==> src/rtl/traffic_master.sv <==
// traffic_master: self-contained pseudo-random bus master for crossbar stress.
//
// Issues reads and writes drawn from a free-running 32-bit Galois LFSR toward one crossbar
// master port, walking slaves sequentially (MODE 0) or picking them at random (MODE 1).
// Tracks completions, enforces a response timeout and keeps statistics.
//
// Ports:
//   clk, reset          clock; synchronous active-high reset
//   enable              start/continue issuing (never aborts an in-flight transaction)
//   master_slave_*      req/addr/cmd/wdata toward the slave (all zero outside REQ)
//   slave_master_*      ack (request accepted), resp + rdata (read response)
//   done                sticky, NUM_TXN completions reached
//   err_timeout         sticky, at least one transaction timed out
//   wr_cnt, rd_cnt      completed writes/reads (wrapping)
//   err_cnt             timeouts (saturating)
//   rd_xor              XOR of all received read data
module traffic_master #(
    parameter logic [31:0] SEED          = 32'h1,
    parameter int unsigned ADDR_W        = 32,
    parameter int unsigned DATA_W        = 32,
    parameter int unsigned SLAVE_BITS    = 2,
    parameter int unsigned OFFSET_W      = 8,
    parameter int unsigned TXN_PER_SLAVE = 16,
    parameter int unsigned MODE          = 0,
    parameter int unsigned GAP_W         = 2,
    parameter int unsigned TIMEOUT       = 255,
    parameter int unsigned NUM_TXN       = 0
) (
    input  logic              clk,
    input  logic              reset,
    input  logic              enable,
    output logic              master_slave_req,
    output logic [ADDR_W-1:0] master_slave_addr,
    output logic              master_slave_cmd,
    output logic [DATA_W-1:0] master_slave_wdata,
    input  logic              slave_master_ack,
    input  logic [DATA_W-1:0] slave_master_rdata,
    input  logic              slave_master_resp,
    output logic              done,
    output logic              err_timeout,
    output logic [15:0]       wr_cnt,
    output logic [15:0]       rd_cnt,
    output logic [15:0]       err_cnt,
    output logic [DATA_W-1:0] rd_xor
);

    localparam logic [31:0] LfsrPoly = 32'h8020_0003;
    localparam logic [31:0] SeedNz   = (SEED == 32'd0) ? 32'd1 : SEED;
    localparam int unsigned GapW     = (GAP_W > 0) ? GAP_W : 1;
    localparam int unsigned Rep      = (DATA_W + 31) / 32;

    typedef enum logic [1:0] {StIdle, StReq, StWaitResp, StGap} state_e;

    state_e                state_q, state_d;
    logic [31:0]           lfsr_q, lfsr_d;
    logic                  cmd_q, cmd_d;
    logic [OFFSET_W-1:0]   offset_q, offset_d;
    logic [DATA_W-1:0]     wdata_q, wdata_d;
    logic [SLAVE_BITS-1:0] rslave_q, rslave_d;
    logic [SLAVE_BITS-1:0] walk_q, walk_d;
    logic [31:0]           per_slave_q, per_slave_d;
    logic [GapW-1:0]       gap_q, gap_d;
    logic [GapW-1:0]       gap_cnt_q, gap_cnt_d;
    logic [31:0]           tmo_q, tmo_d;
    logic [31:0]           cmpl_q, cmpl_d;
    logic                  done_q, done_d;
    logic                  err_to_q, err_to_d;
    logic [15:0]           wr_q, wr_d;
    logic [15:0]           rd_q, rd_d;
    logic [15:0]           err_q, err_d;
    logic [DATA_W-1:0]     xor_q, xor_d;

    logic                  draw, complete, fold, timeout, tmo_hit;
    logic [Rep*32-1:0]     lfsr_rep;

    assign lfsr_rep = {Rep{lfsr_q}};
    assign tmo_hit  = (tmo_q == 32'(TIMEOUT - 1));

    always_comb begin
        lfsr_d      = {1'b0, lfsr_q[31:1]} ^ (lfsr_q[0] ? LfsrPoly : 32'd0);
        state_d     = state_q;
        cmd_d       = cmd_q;
        offset_d    = offset_q;
        wdata_d     = wdata_q;
        rslave_d    = rslave_q;
        walk_d      = walk_q;
        per_slave_d = per_slave_q;
        gap_d       = gap_q;
        gap_cnt_d   = gap_cnt_q;
        tmo_d       = tmo_q;
        cmpl_d      = cmpl_q;
        done_d      = done_q;
        err_to_d    = err_to_q;
        wr_d        = wr_q;
        rd_d        = rd_q;
        err_d       = err_q;
        xor_d       = xor_q;
        draw        = 1'b0;
        complete    = 1'b0;
        fold        = 1'b0;
        timeout     = 1'b0;

        unique case (state_q)
            StIdle: begin
                if (enable && !done_q) begin
                    state_d = StReq;
                    draw    = 1'b1;
                end
            end
            StReq: begin
                // A response without ack is ignored here.
                if (slave_master_ack) begin
                    if (cmd_q) begin
                        complete = 1'b1;
                    end else if (slave_master_resp) begin
                        complete = 1'b1;
                        fold     = 1'b1;
                    end else begin
                        state_d = StWaitResp;
                    end
                end else if (tmo_hit) begin
                    timeout = 1'b1;
                end
            end
            StWaitResp: begin
                if (slave_master_resp) begin
                    complete = 1'b1;
                    fold     = 1'b1;
                end else if (tmo_hit) begin
                    timeout = 1'b1;
                end
            end
            StGap: begin
                if (gap_cnt_q == GapW'(1)) begin
                    if (enable) begin
                        state_d = StReq;
                        draw    = 1'b1;
                    end else begin
                        state_d = StIdle;
                    end
                end else begin
                    gap_cnt_d = gap_cnt_q - GapW'(1);
                end
            end
            default: state_d = StIdle;
        endcase

        if (complete) begin
            cmpl_d = cmpl_q + 32'd1;
            if (cmd_q) begin
                wr_d = wr_q + 16'd1;
            end else begin
                rd_d = rd_q + 16'd1;
            end
            if (fold) begin
                xor_d = xor_q ^ slave_master_rdata;
            end
            if (per_slave_q + 32'd1 == 32'(TXN_PER_SLAVE)) begin
                per_slave_d = 32'd0;
                walk_d      = walk_q + SLAVE_BITS'(1);
            end else begin
                per_slave_d = per_slave_q + 32'd1;
            end
            if ((NUM_TXN != 0) && (cmpl_d == 32'(NUM_TXN))) begin
                done_d  = 1'b1;
                state_d = StIdle;
            end else if (!enable) begin
                state_d = StIdle;
            end else if (gap_q == '0) begin
                state_d = StReq;
                draw    = 1'b1;
            end else begin
                state_d   = StGap;
                gap_cnt_d = gap_q;
            end
        end

        // A timed-out transaction always releases req for at least one cycle.
        if (timeout) begin
            err_to_d = 1'b1;
            if (err_q != 16'hFFFF) begin
                err_d = err_q + 16'd1;
            end
            if (!enable) begin
                state_d = StIdle;
            end else begin
                state_d   = StGap;
                gap_cnt_d = (gap_q == '0) ? GapW'(1) : gap_q;
            end
        end

        if (draw) begin
            cmd_d    = lfsr_q[0];
            offset_d = lfsr_q[OFFSET_W:1];
            wdata_d  = lfsr_q[0] ? lfsr_rep[DATA_W-1:0] : '0;
            rslave_d = lfsr_q[31 -: SLAVE_BITS];
            gap_d    = (GAP_W > 0) ? lfsr_q[16 +: GapW] : '0;
        end

        // Timeout counter restarts on every state entry, including back-to-back REQ.
        if ((state_d != state_q) || draw) begin
            tmo_d = 32'd0;
        end else if ((state_q == StReq) || (state_q == StWaitResp)) begin
            tmo_d = tmo_q + 32'd1;
        end
    end

    always_ff @(posedge clk) begin
        if (reset) begin
            state_q     <= StIdle;
            lfsr_q      <= SeedNz;
            cmd_q       <= 1'b0;
            offset_q    <= '0;
            wdata_q     <= '0;
            rslave_q    <= '0;
            walk_q      <= '0;
            per_slave_q <= 32'd0;
            gap_q       <= '0;
            gap_cnt_q   <= '0;
            tmo_q       <= 32'd0;
            cmpl_q      <= 32'd0;
            done_q      <= 1'b0;
            err_to_q    <= 1'b0;
            wr_q        <= 16'd0;
            rd_q        <= 16'd0;
            err_q       <= 16'd0;
            xor_q       <= '0;
        end else begin
            state_q     <= state_d;
            lfsr_q      <= lfsr_d;
            cmd_q       <= cmd_d;
            offset_q    <= offset_d;
            wdata_q     <= wdata_d;
            rslave_q    <= rslave_d;
            walk_q      <= walk_d;
            per_slave_q <= per_slave_d;
            gap_q       <= gap_d;
            gap_cnt_q   <= gap_cnt_d;
            tmo_q       <= tmo_d;
            cmpl_q      <= cmpl_d;
            done_q      <= done_d;
            err_to_q    <= err_to_d;
            wr_q        <= wr_d;
            rd_q        <= rd_d;
            err_q       <= err_d;
            xor_q       <= xor_d;
        end
    end

    always_comb begin
        master_slave_req   = (state_q == StReq);
        master_slave_addr  = '0;
        master_slave_cmd   = 1'b0;
        master_slave_wdata = '0;
        if (master_slave_req) begin
            master_slave_addr[OFFSET_W-1:0]          = offset_q;
            master_slave_addr[ADDR_W-1 -: SLAVE_BITS] = (MODE == 1) ? rslave_q : walk_q;
            master_slave_cmd                          = cmd_q;
            master_slave_wdata                        = wdata_q;
        end
    end

    assign done        = done_q;
    assign err_timeout = err_to_q;
    assign wr_cnt      = wr_q;
    assign rd_cnt      = rd_q;
    assign err_cnt     = err_q;
    assign rd_xor      = xor_q;

endmodule
==> config.mk <==
export PLATFORM = asap7
export DESIGN_NAME = traffic_master
export DESIGN_NICKNAME = d
export VERILOG_FILES = /design/src/rtl/traffic_master.sv
export SDC_FILE = /design/constraint.sdc
export NUM_CORES = 1
export LEC_CHECK = 0
export ABC_AREA = 0
export ABC_CLOCK_PERIOD_IN_PS = 420
export BUFFER_PORTS_ARGS = -buffer_cell BUFx3_ASAP7_75t_R
export CELL_PAD_IN_SITES_DETAIL_PLACEMENT = 1
export CELL_PAD_IN_SITES_GLOBAL_PLACEMENT = 1
export CORE_AREA = 1 1 20.6 18.8
export CORNER = BC
export DETAILED_ROUTE_END_ITERATION = 10
export DIE_AREA = 0 0 21.6 19.8
export PLACE_DENSITY_LB_ADDON = 0.3
export SETUP_SLACK_MARGIN = 20.0
export SYNTH_ARGS = -nofsm -noshare
export SYNTH_HDL_FRONTEND = slang
export SYNTH_SLANG_ARGS = --single-unit
==> constraint.sdc <==
# times in ps, capacitances in fF
create_clock -name clk -period 420 [get_ports clk]
set_input_delay 0 -clock clk [delete_from_list [all_inputs] [get_ports clk]]
set_output_delay 0 -clock clk [all_outputs]
set_load 0.5 [all_outputs]
Word level (Yosys, flattened, before mapping):

Cells that the tools add are included.

* add/sub/neg operators: 7
* equality and inequality tests: 8
* multiplexer cells: 44
* bitwise logic cells: 3
* reduce and logical (&&, ||, !) cells: 10

Operator list (number)
* 2-to-1 mux 32 bit: 4
* adder 32 x 1 -> 32 bit (second input constant): 2
* adder 16 x 1 -> 16 bit (second input constant): 3
* 2-to-1 mux 2 bit: 19
* == test 32 x 5 -> 1 bit (second input constant): 1
* == test 32 x 8 -> 1 bit (second input constant): 1
* bitwise XOR 31 x 32 -> 32 bit: 1
* bitwise XOR 32 bit: 1
* != test 16 bit (second input constant): 1
* 2-to-1 mux 1 bit: 15
* AND reduction 2 bit: 5
* 2-to-1 mux 8 bit: 1
* case mux 1 bit (2 select lines): 4
* case mux 2 bit (3 select lines): 1
* == test 2 x 1 -> 1 bit (second input constant): 2
* == test 2 bit (second input constant): 2
* zero test 2 bit: 2
* adder 2 x 1 -> 2 bit (second input constant): 1
* logical OR 1 bit: 2
* != test 2 bit: 1
* OR reduction 2 bit: 1
* subtractor 2 x 1 -> 2 bit (second input constant): 1
* NOT 1 bit: 1

* register bits: 226
* input port bits: 37
* word-level logic and storage cells: 87

Logic depth before layout (Yosys ltp):

Gate-level depths: netlist (run 1).

* depth in word-level cells: 9
* gate-level depth with buffers: 11
* depth with buffers taken out: 8

Worst setup path before layout (run 1):

OpenSTA, ideal clock, no wires.

* kind: reg2reg
* from: register state_q[0]
* to: register tmo_q[31]
* data arrival time: 297.2 ps
* data required time: 405.1 ps
* slack: 107.9 ps
* stages on the path, launching flop included: 12
* path buffers: 3
* cell sequence: DFFHQNx1 > BUFx6f > XNOR2x1 > OR5x1 > BUFx6f > OR5x1 > BUFx6f > OR2x6 > OR3x1 > OR5x1 > XOR2x2 > AND2x4

* cells in the longest elaborated chain, start to end: 9

RTL lines
* start, declared: RTL line 54 `state_e state_q, state_d;`
* start signal, assigned: RTL line 210 `state_q <= StIdle;`
* start signal, assigned: RTL line 229 `state_q <= state_d;`
* 2-to-1 mux 2 bit: RTL line 115 `end else if (slave_master_resp) begin`
* 2-to-1 mux 2 bit: RTL line 113 `if (cmd_q) begin`
* 2-to-1 mux 2 bit: RTL line 112 `if (slave_master_ack) begin`
* case mux 2 bit (3 select lines): RTL line 103 `unique case (state_q)`
* 2-to-1 mux 2 bit: RTL line 148 `if (complete) begin`
* 2-to-1 mux 2 bit: RTL line 179 `if (timeout) begin`
* != test 2 bit: RTL line 201 `if ((state_d != state_q) || draw) begin`
* logical OR 1 bit: RTL line 201
* OR reduction 2 bit (no source line)
* end signal, assigned: RTL line 239 `tmo_q <= tmo_d;`
* end, declared: RTL line 64 `logic [31:0] tmo_q, tmo_d;`

Several ways; a longest one is shown, not always the timed one.
A chain may end at the register's enable or synchronous reset.

Worst setup path after layout (run 1):

* from: register state_q[1]
* to: register tmo_q[31]

Same word-level chain as after synthesis.

==> flow_metrics.tcl, run 1 <==
set metrics [dict create \
    drv_cap 0 \
    groute.usage.overall_pct 10.46 \
    grt_max_degree 123 \
    setup_viol 0 \
    wl_m2_um 1444 \
    detail-route-antenna-nets 0 \
    nets 1526 \
    fin_crit_ps 352.7 \
    io_pins 185 \
    crit_type "flop to flop" \
    grt_overflow 0 \
    synth_seq_cells 225 \
    clockBufferDepth 3 \
    die_h_um 19.80 \
    io_buffers 161 \
    cp.arrival_ps 417 \
    dpl_cell_area_um2 166.1 \
    crit_path_frequent_cell "OR5x1" \
    cpPeakStageDelay_ps 64 \
    rows 65 \
    place.gp.congestion 0.5513 \
    critPathMaxFanout 12 \
    setup_ws_ps 67.28 \
    yosysTopAreaCell "DFFHQNx1" \
    hpwl_um 2095 \
    wl_m3_um 1828 \
    min_path_type "input port to flop" \
    wl_per_cell_um 2.285 \
    clk_pin_slew_ps 12 \
    fmax_mhz 2835 \
    crit_family "simple AND/OR/NAND/NOR gates" \
    dieArea_um2 427.7 \
    crit_required_ps 484 \
    postLayoutCellArea_um2 187.9 \
    power.density_mw_per_mm2 10590 \
    total_leakage_power_nw 121.0 \
    vias_per_cell 6.988 \
    synth_cell_types 41 \
    grt_setup_unrepaired "false" \
    dp_cells 1380 \
    tightest_slew_ps 213.3 \
    dpl_worst_slack_ps 64.26 \
    fin_worst_skew_ps 4.963 \
    finalHoldViolCount 0 \
    seq_area_frac_synth_pct 43.02 \
    synthTopCellsByCount "225 x DFFHQNx1, 117 x INVx1, 99 x AND3x1, 80 x NOR2x1, 75 x BUFx2" \
    slowest_stage "DFFHQNx1" \
    grt_pass1_wl_um 5831 \
    final_max_slew_viol_count 0 \
    yosysTopAreaCellShare_pct 43.02 \
    dr.pass1.iters 4 \
    synthCells 1140 \
    endpoint_kind "flop" \
    cts_hold_buf 211 \
    die_x_um 21.60 \
    clock_latency_ps 72 \
    via_count 11430 \
    synthToLayoutAreaGrowth_pct 23.17 \
    status "finished clean" \
    drt_wl_total_um 3738 \
    relSlewSlack_pct 33.34 \
    yosysWarnings 1 \
    core_area_um2 343.1 \
    synth_ff_type "DFFHQNx1" \
    drtIter0Drc 252 \
    drive_gt1_share_pct 42.63 \
    diodes 0 \
    cts.sink_count 225 \
    fillers 2464 \
    postCtsSetupBuffers 0 \
    cts_max_level 1 \
    final_cells 1636 \
    fin_util_pct 54.76 \
    syn_avg_cell_area_um2 0.1338 \
    initial_core_util_pct 44.46 \
    synth.area.top_cells "DFFHQNx1 43%, AND3x1 5.7%, NOR2x1 4.6%" \
    fin_tns_setup_ps 0 \
    cts_tree "built" \
    cts-buffers-inserted 26 \
    vdd_drop_max_v 0.003511 \
    ys_async_sr_fraction_pct 0 \
    synth_area_um2 152.5 \
    crit_buf_inv 0 \
    path_cells "XNOR2x1 > OR5x1 > OR5x1 > OR2x6 > OR3x1 > OR5x1 > XOR2x2 > AND2x4" \
    wl_m4_um 330 \
    drc 0 \
    startpoint_type "flop" \
    cts_root_buffer "BUFx4" \
    grt_pass1_vias 11240 \
    cts_resized 0 \
    fin_crit_sh_pct 83.98 \
    synthMostInstantiatedCell "DFFHQNx1" \
]
[per-stage QoR]
stage | power, W | hold WS (ps)
2_1_floorplan | 0.001233 | -3.200
4_1_cts | 0.001984 | 3.956
3_3_place_gp | 0.001285 | 23.48
5_1_grt | 0.002042 | 3.905
3_5_place_dp | 0.001288 | 24.10
6_report | 0.001990 | 7.790
[registers in the layout, summed over array words and instances (netlist names), 8 cells and up]
register and count:
per_slave_q 32, lfsr_q 32, wr_cnt 16, rd_cnt 16, rd_xor 32, wdata_q 32
tmo_q 32, err_cnt 16, offset_q 8
[kinds of logic after synthesis]
| kind of cell | Yosys count | share of synthesized area (%) |
|---|---|---|
| compound gates | 203 | 15.94 |
| other cells | 1 | 0.02868 |
| buf+inv | 199 | 7.437 |
| xor+xnor | 56 | 5.898 |
| simple gates | 456 | 27.68 |
| flops | 225 | 43.02 |
[worst min-delay path, delay by kind of cell]
kind	cells	cell delay, ps
compound gates	1	23
simple gates	3	43
buf+inv	2	24
[final cells by class]
cell class | count | area [µm²] | area share, %
Multi-Input combinational cell | 715 | 75.52 | 40.20
Clock buffer | 45 | 6.401 | 3.407
Sequential cell | 225 | 65.61 | 34.92
Tap cell | 130 | 3.791 | 2.018
Tie cell | 23 | 1.006 | 0.5355
Timing Repair Buffer | 380 | 30.34 | 16.15
Inverter | 118 | 5.190 | 2.763
[report_power, final]
group | switching [W] | total [W] | leakage (nW) | internal, W
Combinational | 0.000215 | 0.000402 | 78.7 | 0.000187
Sequential | 0.0000513 | 0.000929 | 37.0 | 0.000878
Clock | 0.000288 | 0.000659 | 5.29 | 0.000371
Total | 0.000554 | 0.00199 | 121 | 0.00144
[worst paths after layout]
kind | from | endpoint | slack (ps) | cells past startpoint
setup / recovery | state_q[1] | tmo_q[31] | 67 | 8
hold / removal | slave_master_ack | rd_cnt[0] | 8 | 6
hold reg to reg | lfsr_q[30] | wdata_q[30] | 33 | 1
setup reg to reg | state_q[1] | tmo_q[31] | 67 | 8
[metal layers]
layer  global-route usage (%)  vias to the layer above
M2                      23.38                     6237
M3                      21.65                      546
M7                          0                        -
M5                      2.238                        2
M6                          0                        0
M4                      3.539                      134
M1                          -                     4513
[cells in the final DEF (no fill, tap or decap), types with 23 or more instances in the layout]
cell type  count
AND2x2        50
NAND2x1       60
XNOR2x2       26
BUFx3        166
BUFx8         24
TIELOx1       23
DFFHQNx1     225
XOR2x2        29
OR2x2         27
OA21x2        43
OAI22x1       32
OR4x1         33
OR3x1         55
OAI21x1       29
AOI21x1       38
NOR2x1        80
AND3x1        99
BUFx2        221
INVx1        116
Note: power is estimated with default switching activity, not from simulation.
==> run 2: changes to the inputs <==
--- a/config.mk
+++ b/config.mk
@@ -6,14 +6,14 @@
 export NUM_CORES = 1
 export LEC_CHECK = 0
 export ABC_AREA = 0
-export ABC_CLOCK_PERIOD_IN_PS = 420
+export ABC_CLOCK_PERIOD_IN_PS = 285
 export BUFFER_PORTS_ARGS = -buffer_cell BUFx3_ASAP7_75t_R
 export CELL_PAD_IN_SITES_DETAIL_PLACEMENT = 1
 export CELL_PAD_IN_SITES_GLOBAL_PLACEMENT = 1
-export CORE_AREA = 1 1 20.6 18.8
+export CORE_AREA = 1 1 21.5 19.6
 export CORNER = BC
 export DETAILED_ROUTE_END_ITERATION = 10
-export DIE_AREA = 0 0 21.6 19.8
+export DIE_AREA = 0 0 22.5 20.6
 export PLACE_DENSITY_LB_ADDON = 0.3
 export SETUP_SLACK_MARGIN = 20.0
 export SYNTH_ARGS = -nofsm -noshare
==> constraint.sdc (replaced) <==
# times in ps, capacitances in fF
create_clock -name clk -period 285 [get_ports clk]
set_input_delay 0 -clock clk [delete_from_list [all_inputs] [get_ports clk]]
set_output_delay 0 -clock clk [all_outputs]
set_load 0.5 [all_outputs]
==> flow_metrics.tcl, run 2 (synthesized netlist as in run 1, its figures left out) <==
set metrics [dict create \
    vdd_drop_max_v 0.006803 \
    fillers 2586 \
    mostFrequentLayoutCells "247 x BUFx3, 222 x DFFHQNx1, 221 x BUFx2" \
    cts_max_level 1 \
    clkPwrFrac_pct 31.8 \
    final_max_slew_viol_count 0 \
    die_h_um 20.60 \
    synthToLayoutAreaGrowth_pct 29.62 \
    clockBufferDepth 3 \
    via_count 12020 \
    drv_cap 0 \
    drtIter0Drc 218 \
    cts_tree "built" \
    die_x_um 22.50 \
    power.density_mw_per_mm2 15230 \
    intPower_w 0.002163 \
    min_path_type "input port to flop" \
    io_pins 185 \
    grt_overflow 0 \
    finalHoldViolCount 0 \
    cts.sink_count 225 \
    diodes 0 \
    status "finished clean" \
    fin_crit_ps 272.9 \
    setup_viol 0 \
    relSlewSlack_pct 46.00 \
    vias_per_cell 6.954 \
    multiInputGateArea_um2 76.72 \
    total_leakage_power_nw 136.1 \
    drc 0 \
    wl_per_cell_um 2.350 \
    final_common_cell "BUFx3" \
    rows 68 \
    fin_hold_ws_ps 4.110 \
    cp.arrival_ps 341 \
    cts_root_buffer "BUFx4" \
    seq_area_um2 65.65 \
    fin_crit_sh_pct 95.77 \
    cts-buffers-inserted 26 \
    fin_worst_skew_ps 6.432 \
    fin_tns_setup_ps 0 \
    grt_pass1_wl_um 6246 \
    grt_setup_unrepaired "true" \
    startpoint_type "flop" \
    place.gp.congestion 0.5387 \
    grt_max_degree 71 \
    grt_pass1_vias 11920 \
    core_area_um2 375.8 \
    clk_pin_slew_ps 12 \
    nets 1616 \
    crit_type "flop to flop" \
    power.switching_w 0.0008487 \
    tightest_slew_ps 172.8 \
    crit_required_ps 353 \
    hpwl_um 2296 \
    groute.usage.overall_pct 10.24 \
    dr.pass1.iters 4 \
    p_seq_share_pct 45.2 \
    p_sw_share_pct 28.18 \
    io_buffers 161 \
    fmax_mhz 3664 \
    endpoint_kind "flop" \
    initial_core_util_pct 40.59 \
    drt_wl_total_um 4061 \
    drive_gt1_share_pct 46.61 \
    combinationalPowerShare_pct 23.0 \
    dieArea_um2 463.5 \
    critPathMaxFanout 7 \
    clock_latency_ps 75 \
    detail-route-antenna-nets 0 \
]
run 2: layout make-up:
class,instances,share of cell area [%]
clock buffers,41,3.053
inverters,118,2.640
multi-input cells,715,38.81
flip-flops and latches,225,33.21
repair buffers,470,19.78
tie cells,23,0.5088
well taps,136,2.006
run 2: power groups by stage:
stage	clock network (W)	registers [W]	logic [W]
2_1_floorplan	0	0.00139	0.000433
3_3_place_gp	0	0.00139	0.000543
3_5_place_dp	0	0.00139	0.000548
4_1_cts	0.000955	0.00136	0.000640
5_1_grt	0.00100	0.00136	0.000720
6_report	0.000957	0.00136	0.000693
run 2: per-layer routing:
| layer | vias up | global-route usage [%] | wire length, µm |
|---|---|---|---|
| M1 | 4689 | - | - |
| M2 | 6625 | 21.45 | 1504 |
| M3 | 535 | 22.52 | 2110 |
| M4 | 168 | 2.830 | 282 |
| M5 | 0 | 2.606 | 164 |
| M6 | 0 | 0 | 0 |
| M7 | - | 0 | 0 |
run 2: critical path, cell delays in order, from the launching register on:
cell and delay, ps:
DFFHQNx1 39, BUFx3 17, AND4x1 22, AND4x1 24
OA211x2 25, AOI21x1 16, AOI22x1 18, BUFx3 16
NAND2x1 5, OA211x2 32, BUFx6f 18, BUFx12f 14
AND2x2 16
run 2: worst paths after layout:
check | from | to | slack [ps] | cells past startpoint
worst max register to register | tmo_q[11] | tmo_q[25] | 12 | 12
worst max-delay path | tmo_q[11] | tmo_q[25] | 12 | 12
worst min-delay path | slave_master_resp | rd_cnt[0] | 4 | 6
worst min register to register | lfsr_q[28] | wdata_q[28] | 35 | 1
run 2: repair_timing:
item,in CTS,in global routing
gates resized for setup,13,27
gates cloned,0,2
setup endpoints to repair,74,85
pin swaps,12,48
hold endpoints to repair,122,0
setup buffers,16,13
hold buffers,210,0
run 2: metrics by stage:
stage	std cells	util, %	cell area [µm²]	power (W)	worst slack, ps
2_1_floorplan	1162	-	153.8	0.001819	-16.81
3_3_place_gp	1446	45.75	171.9	0.001936	0.6599
3_5_place_dp	1446	45.75	171.9	0.001941	-1.453
4_1_cts	1713	51.90	195.0	0.002953	13.34
5_1_grt	1728	52.62	197.7	0.003086	4.640
6_report	1728	52.62	197.7	0.003011	12.06
==> run 3: changes to the inputs <==
--- a/config.mk
+++ b/config.mk
@@ -14,7 +14,7 @@
 export CORNER = BC
 export DETAILED_ROUTE_END_ITERATION = 10
 export DIE_AREA = 0 0 22.5 20.6
-export PLACE_DENSITY_LB_ADDON = 0.3
+export PLACE_DENSITY = 0.76
 export SETUP_SLACK_MARGIN = 20.0
 export SYNTH_ARGS = -nofsm -noshare
 export SYNTH_HDL_FRONTEND = slang
==> constraint.sdc (replaced) <==
# times in ps, capacitances in fF
create_clock -name clk -period 285 [get_ports clk]
set_input_delay 0 -clock clk [delete_from_list [all_inputs] [get_ports clk]]
set_output_delay 0 -clock clk [all_outputs]
set_load 5 [all_outputs]
==> flow_metrics.tcl, run 3 (synthesized netlist as in run 1, its figures left out) <==
set metrics [dict create \
    status "complete, but fails checks" \
    violations "max-slew violations" \
    io_buffers 161 \
    nets 1621 \
    initial_core_util_pct 40.59 \
    grt_overflow 0 \
    diodes 0 \
    min_path_type "input port to flop" \
    die_x_um 22.50 \
    r2r_cells 8 \
    fin_crit_sh_pct 94.92 \
    cpPeakStageDelay_ps 50 \
    clk_pin_slew_ps 12 \
    tightest_slew_ps 347.5 \
    cp.arrival_ps 336 \
    power.density_mw_per_mm2 15480 \
    seq_area_um2 65.62 \
    path_cells "XNOR2x1 > OR5x1 > OR5x1 > OR4x1 > OR3x1 > OR3x1 > XOR2x2 > AND2x2" \
    drv_cap 0 \
    cts_tree "built" \
    regToRegEndpoint "tmo_q[25]" \
    grt_max_degree 123 \
    critPathMaxFanout 4 \
    clockBufferDepth 3 \
    reg2reg_slack_ps 14 \
    grt_setup_unrepaired "true" \
    cts.sink_count 225 \
    relSlewSlack_pct -8.597 \
    io_pins 185 \
    rows 68 \
    crit_required_ps 350 \
    wl_per_cell_um 2.338 \
    dp_cells 1455 \
    cts_root_buffer "BUFx4" \
    grt_pass1_vias 11820 \
    setup_viol 0 \
    fillers 2604 \
    startpoint_type "flop" \
    multiInputGateArea_um2 76.22 \
    drtIter0Drc 225 \
    worstHoldEndpoint "rd_cnt[0]" \
    finalHoldViolCount 0 \
    dpl_cell_area_um2 172.9 \
    dr.pass1.iters 4 \
    final_cells 1734 \
    r2r_start "state_q[1]" \
    fin_worst_skew_ps 6.323 \
    place.gp.congestion 0.5400 \
    vdd_drop_max_v 0.005496 \
    endpoint_kind "flop" \
    postLayoutCellArea_um2 197.3 \
    fin_crit_ps 270.5 \
    synthToLayoutAreaGrowth_pct 29.33 \
    groute.usage.overall_pct 10.18 \
    hp-start "slave_master_ack" \
    detail-route-antenna-nets 0 \
    core_area_um2 375.8 \
    cts_max_level 1 \
    dieArea_um2 463.5 \
    drc 0 \
    crit_type "flop to flop" \
    min_path_cells 6 \
    vias_per_cell 7.033 \
    slowest_stage "DFFHQNx2" \
    drive_gt1_share_pct 46.68 \
    hpwl_um 2234 \
    final_common_cell "BUFx3" \
    cts-buffers-inserted 27 \
    clock_latency_ps 75 \
    drt_wl_total_um 4054 \
    total_leakage_power_nw 135.8 \
    final_max_slew_viol_count 46 \
    die_h_um 20.60 \
    mostFrequentLayoutCells "252 x BUFx3, 224 x DFFHQNx1, 216 x BUFx2" \
    fmax_mhz 3697 \
    via_count 12200 \
    grt_pass1_wl_um 6193 \
]
==> run 3: how the worst max path moves through the flow <==
stage	from	to	slack (ps)	cells after the start
6_report	state_q[1]	tmo_q[25]	14	8
5_1_grt	state_q[1]	tmo_q[25]	8	8
4_1_cts	state_q[1]	tmo_q[25]	15	8
3_5_place_dp	per_slave_q[3]	walk_q[1]	1	8
3_3_place_gp	per_slave_q[1]	walk_q[1]	7	8
2_1_floorplan	state_q[0]	tmo_q[31]	-17	11
==> run 3: routing by layer <==
layer / wire [µm] / vias up / GRT usage, %
M2: 1446 / 6685 / 21.05
M7: 0 / - / 0
M6: 0 / 0 / 0
M4: 327 / 176 / 2.730
M5: 171 / 0 / 2.736
M3: 2108 / 635 / 22.58
M1: - / 4700 / -
==> run 3: report_power, final <==
part           switching [W]  internal (W)  total, W  leakage [nW]
Combinational       0.000412      0.000342  0.000754          94.0
Clock               0.000457      0.000488  0.000945          4.87
Sequential         0.0000608       0.00129   0.00135          37.0
Total               0.000929       0.00212   0.00305           136
==> run 3: layout make-up <==
class	instances	share of cell area (%)
multi-input cells	715	38.64
flip-flops and latches	225	33.27
repair buffers	474	19.92
clock buffers	39	2.838
inverters	118	2.639
well taps	136	2.010
tie cells	23	0.5100
clock inverters	4	0.1700
==> run 3: metrics by stage <==
stage / hold slack, ps / setup WS, ps / setup TNS (ps) / power [W] / util (%)
after floorplan: -3.200 / -16.81 / -132.4 / 0.001875 / -
after global placement: 23.53 / 7.130 / 0 / 0.001999 / 46.01
after detailed placement: 23.93 / 1.381 / 0 / 0.002005 / 46.01
after CTS: 0.06110 / 15.16 / 0 / 0.003009 / 52.12
after global routing: 2.195 / 8.436 / 0 / 0.003130 / 52.50
final: 3.850 / 14.49 / 0 / 0.003053 / 52.50
==> run 3: critical path: cells and delay by family (launching register included) <==
kind                      cells  cell delay (ps)
DFF                           1               50
and+or+nand+nor               6              165
xor gates and xnor gates      2               44
==> run 3: what timing repair did <==
action | in CTS | in global routing
endpoints found under the setup margin | 77 | 112
setup buffers | 19 | 6
pin swaps | 36 | 22
hold buffers | 207 | 1
cloned | 0 | 3
gates resized for setup | 9 | 14
hold endpoints to repair | 124 | 1
